$ cat src/rtl/operand_fetch.sv
// Operand-fetch stage: 32-entry register file, operand/immediate muxing and a
// registered valid/ready slot toward the ALU. Optional macro OPF_WB_BYPASS_EN.
module operand_fetch #(
  parameter int DATA_W = 32,
  parameter int REG_AW = 5,
  parameter int IMM_W  = 16
) (
  input  logic              clk,
  input  logic              rst,
  input  logic              in_valid,
  output logic              in_ready,
  input  logic [REG_AW-1:0] rs_addr,
  input  logic [REG_AW-1:0] rt_addr,
  input  logic [IMM_W-1:0]  imm,
  input  logic              use_imm,
  input  logic              sign_ext,
  input  logic [3:0]        alu_sel,
  input  logic              flush,
  input  logic              wb_en,
  input  logic [REG_AW-1:0] wb_addr,
  input  logic [DATA_W-1:0] wb_data,
  output logic              out_valid,
  input  logic              out_ready,
  output logic [DATA_W-1:0] first,
  output logic [DATA_W-1:0] second,
  output logic [3:0]        select
);

  localparam int NREG = 1 << REG_AW;

  logic [DATA_W-1:0] rf_q [NREG];
  logic [DATA_W-1:0] rf_d [NREG];

  logic              valid_q,  valid_d;
  logic [DATA_W-1:0] first_q,  first_d;
  logic [DATA_W-1:0] second_q, second_d;
  logic [3:0]        select_q, select_d;
  logic [REG_AW-1:0] rs_q,     rs_d;
  logic [REG_AW-1:0] rt_q,     rt_d;
  logic              use_imm_q, use_imm_d;

  logic [DATA_W-1:0] rs_val_s, rt_val_s, imm_ext_s;
  logic              load_s, wb_live_s;

  function automatic logic [DATA_W-1:0] ext_imm(input logic [IMM_W-1:0] v,
                                                input logic sx);
    ext_imm = {{(DATA_W-IMM_W){sx & v[IMM_W-1]}}, v};
  endfunction

  assign wb_live_s = wb_en && (wb_addr != {REG_AW{1'b0}});
  assign in_ready  = !valid_q || out_ready;
  assign load_s    = in_valid && in_ready && !flush;
  assign imm_ext_s = ext_imm(imm, sign_ext);

  // Register file next state; entry 0 is never written so it always reads 0
  always_comb begin
    for (int i = 0; i < NREG; i++) begin
      rf_d[i] = (wb_live_s && (wb_addr == REG_AW'(i))) ? wb_data : rf_q[i];
    end
  end

  // Source operand read, optionally forwarding the coincident write-back
  always_comb begin
`ifdef OPF_WB_BYPASS_EN
    if (wb_live_s && (wb_addr == rs_addr)) rs_val_s = wb_data;
    else                                   rs_val_s = rf_q[rs_addr];
    if (wb_live_s && (wb_addr == rt_addr)) rt_val_s = wb_data;
    else                                   rt_val_s = rf_q[rt_addr];
`else
    rs_val_s = rf_q[rs_addr];
    rt_val_s = rf_q[rt_addr];
`endif
  end

  // Slot next state: flush beats load; a held slot tracks writes to its sources
  always_comb begin
    valid_d   = valid_q;
    first_d   = first_q;
    second_d  = second_q;
    select_d  = select_q;
    rs_d      = rs_q;
    rt_d      = rt_q;
    use_imm_d = use_imm_q;
    if (flush) begin
      valid_d = 1'b0;
    end else if (load_s) begin
      valid_d   = 1'b1;
      first_d   = rs_val_s;
      second_d  = use_imm ? imm_ext_s : rt_val_s;
      select_d  = alu_sel;
      rs_d      = rs_addr;
      rt_d      = rt_addr;
      use_imm_d = use_imm;
    end else if (out_ready) begin
      valid_d = 1'b0;
    end else if (valid_q) begin
      if (wb_live_s && (wb_addr == rs_q)) first_d = wb_data;
      else                                first_d = first_q;
      if (wb_live_s && (wb_addr == rt_q) && !use_imm_q) second_d = wb_data;
      else                                              second_d = second_q;
    end else begin
      valid_d = 1'b0;
    end
  end

  // State registers with synchronous reset
  always_ff @(posedge clk) begin
    if (rst) begin
      for (int i = 0; i < NREG; i++) rf_q[i] <= {DATA_W{1'b0}};
      valid_q   <= 1'b0;
      first_q   <= {DATA_W{1'b0}};
      second_q  <= {DATA_W{1'b0}};
      select_q  <= 4'd0;
      rs_q      <= {REG_AW{1'b0}};
      rt_q      <= {REG_AW{1'b0}};
      use_imm_q <= 1'b0;
    end else begin
      rf_q      <= rf_d;
      valid_q   <= valid_d;
      first_q   <= first_d;
      second_q  <= second_d;
      select_q  <= select_d;
      rs_q      <= rs_d;
      rt_q      <= rt_d;
      use_imm_q <= use_imm_d;
    end
  end

  assign out_valid = valid_q;
  assign first     = first_q;
  assign second    = second_q;
  assign select    = select_q;

endmodule

$ cat config.mk
export PLATFORM = asap7
export DESIGN_NAME = operand_fetch
export DESIGN_NICKNAME = d
export VERILOG_FILES = /design/src/rtl/operand_fetch.sv
export SDC_FILE = /design/constraint.sdc
export NUM_CORES = 2
export LEC_CHECK = 0
export ABC_AREA = 1
export BUFFER_PORTS_ARGS = -buffer_cell BUFx2_ASAP7_75t_R
export CAP_MARGIN = 20
export CORE_UTILIZATION = 35
export CORNER = TC
export DETAILED_ROUTE_END_ITERATION = 8
export MAX_ROUTING_LAYER = M5
export SLEW_MARGIN = 20
export SYNTH_ARGS = -nofsm -noshare
export SYNTH_HDL_FRONTEND = slang
export SYNTH_SLANG_ARGS = --single-unit
$ cat constraint.sdc
# times in ps, capacitances in fF
create_clock -name clk -period 370 [get_ports clk]
set_input_delay 74 -clock clk [delete_from_list [all_inputs] [get_ports clk]]
set_output_delay 74 -clock clk [all_outputs]
set_load 1 [all_outputs]
==> out/metrics.cfg <==
[global_routing]
grt_start_max_net_pins=149
grt_pass1_vias=64113
grt_pass1_wl_um=43370
grtUsageTotal_pct=15.67
grt-ovfl-total=0

[die]
boundaryPins=145
core_um2=2701
die_area_um2=2935
die_y_um=54.17
rows=192
die_width_um=54.17
initial_core_util_pct=35.27

[timing]
setup_tns_ps=0
fin_worst_skew_ps=11.65
max_freq_mhz=2732
worstMarginPinSlew_ps=250.1
final-setup-viol-count=0
slew_viol_final=0
max_slew_margin_pct=21.85
fin_crit_ps=366.1
worst_slack_ps=3.909
fin_crit_sh_pct=98.94
hold_viol_final=0
rsz0062_at_grt=false

[synth]
synthXorXnorAreaFrac_pct=0.1515
netlist.area_leader.share_pct=32.81
synth.distinct_cells=32
synthSimpleGateAreaFrac_pct=17.85
ys_warn_count=1
synth_comb_area_leader=compound AO/OA/AOI/OAI gates
yosys.area_share.adder_pct=0
synthArstFlopShare_pct=0
synth_largest_area_cell=DFFHQNx1
synth.avg_cell_area_um2=0.1224
synth_compound_area_share_pct=40.61
ys_ff_latch=1072
synth-main-ff-cell=DFFHQNx1
seq_area_frac_synth_pct=32.81
synth_area_leaders=DFFHQNx1, OA211x2, NAND2x1
synthCells=7783
synth_area_um2=952.7
syn_nets=7858

[worst_hold_path]
worstHoldEndpoint=rf_q[496]
hold_depth=2
hp-start=wb_data[16]
hp-class=in -> reg

[detailed_routing]
dr.pass1.iters=5
postRouteAntennaNets=0
wire_per_inst_um=3.762
dr.first_iter.drc_count=1762
vias_per_cell=9.341
route.vias.total=76756
wl_um=30910
drc_errors=0

[power_and_ir_drop]
power_density_nw_per_um2=8074
p_leak_nw=945.6
peakVddDrop_mv=7.572

[final_layout]
seq_area_um2=312.6
num-nets-final=7666
fillCellCount=12381
syn_to_final_growth_pct=5.775
multiInputGateArea_um2=558.4
final_cells=8217
postLayoutCoreUtil_pct=37.30
antenna_cells=0
layout-drive-gt1-share_pct=30.53

[critical_path]
rr_endpoint=first[24]
path_max_fanout=28
critical_path_class=reg -> reg
r2r_cells=10
end_kind=register
reg2reg_from=out_valid
critPathArrivalTime_ps=449
cp_slowest_cell=DFFHQNx2
critPathRequiredTime_ps=453
slowest_delay_ps=73
cp_cell_sequence=NOR2x1 -> INVx2 -> AND3x2 -> INVx3 -> AO21x1 -> AOI21x1 -> INVx3 -> BUFx10 -> AO21x1 -> AOI21x1
r2r_slack_ps=4
start_kind=register

[clock_tree]
cts-root-buf=BUFx16f
htreeDepth=2
path_clk_slew_ps=18
cts_tree=done
cts_max_path_buffers=3
clk_latency_ps=103
numCtsBuffers=59
cts_setup_buffers=0
clock_sinks=1072

[run]
maxCapViolCount=0

[placement]
dp_hpwl_um=19790
dp_slack_ps=-2.790
dpl.cell_count=8101
gp_congestion=0.6729
io_buffers=144

[outcome]
status=finished, final reports clean

==> placed cells by master, fill, tap and decap left out, types with 8 or more instances in the layout <==
| master | instances |
|---|---|
| BUFx4f | 15 |
| AND2x2 | 235 |
| DFFHQNx1 | 1071 |
| NOR2x1 | 222 |
| INVx3 | 16 |
| AO21x1 | 1118 |
| AOI21x1 | 565 |
| NAND3x1 | 35 |
| OA21x2 | 274 |
| BUFx3 | 212 |
| AOI221x1 | 15 |
| INVx1 | 345 |
| INVx4 | 8 |
| OR3x1 | 34 |
| OAI22x1 | 11 |
| BUFx6f | 197 |
| NAND2x1 | 1263 |
| OAI21x1 | 566 |
| AOI211x1 | 38 |
| OR2x2 | 85 |
| BUFx2 | 147 |
| NAND2x2 | 15 |
| AOI22x1 | 15 |
| BUFx10 | 26 |
| BUFx24 | 79 |
| XOR2x2 | 9 |
| OA211x2 | 992 |
==> where the power goes <==
group	switching [mW]	internal, mW	total, mW
registers	0.0483	3.51	3.56
clock network	1.31	1.93	3.24
logic	0.809	0.527	1.34
total	2.17	5.97	8.14
==> kinds of logic after synthesis <==
kind of cell / after synthesis
AOI/OAI and AO/OA: 3594
xor gates and xnor gates: 9
buffers and inverters: 1206
and+or+nand+nor: 1902
DFF: 1072
==> synth_stat cells (38+ instances only) <==
master and count:
NAND2x1 1263, AO21x1 1118, DFFHQNx1 1072, OA211x2 992, BUFx2 763, OAI21x1 566
AOI21x1 565, INVx1 356, OA21x2 274, AND2x2 235, NOR2x1 222, OR2x2 85
AOI211x1 38
==> sequential cells by signal, indices dropped and copies added, names as in the netlist <==
| register | cells |
|---|---|
| rf_q | 992 |
| rt_q | 5 |
| select | 4 |
| use_imm_q | 1 |
| out_valid | 1 |
| first | 32 |
| rs_q | 5 |
| second | 32 |
==> critical path: cells and delay by family (launching register included) <==
| family | cells | cell delay (ps) |
|---|---|---|
| DFF | 1 | 73 |
| buffers and inverters | 4 | 65 |
| and+or+nand+nor | 2 | 67 |
| AOI/OAI and AO/OA | 4 | 110 |
==> per-stage QoR <==
step,cell area [µm²],power (mW),hold WS (ps)
2_1_floorplan,952.7,4.725,53.38
3_3_place_gp,973.5,4.990,54.45
3_5_place_dp,973.5,4.994,54.95
4_1_cts,1008,8.126,5.304
5_1_grt,1008,8.270,14.85
6_report,1008,8.136,24.38
==> worst max-delay path by stage <==
stage,end,cells after the start,from
3_3_place_gp,first[9],9,out_valid
4_1_cts,first[23],9,out_valid
6_report,first[24],10,out_valid
5_1_grt,second[18],9,out_valid
2_1_floorplan,rf_q[719],11,wb_addr[3]
3_5_place_dp,first[9],10,out_ready
==> layout make-up <==
class | instances | area share, %
Clock buffer | 94 | 3.179
Timing Repair Buffer | 594 | 6.952
Inverter | 359 | 1.609
Clock inverter | 15 | 0.1461
Sequential cell | 1072 | 31.02
Multi-Input combinational cell | 5505 | 55.42
Tap cell | 578 | 1.673
==> per-layer routing <==
layer	vias to the layer above	routed length (µm)	GRT usage [%]
M1	26565	-	-
M2	43959	11400	28.85
M3	5705	14900	24.51
M4	527	3656	2.841
M5	0	944	2.311
M6	0	0	-
M7	-	0	-
==> repair_timing <==
item,4_1_cts,5_1_grt
resized for setup,1,3
hold endpoints to repair,4,0
endpoints found under the setup margin,2,53
hold buffers,6,0
cloned,0,1
(Power assumes the default switching activity.)
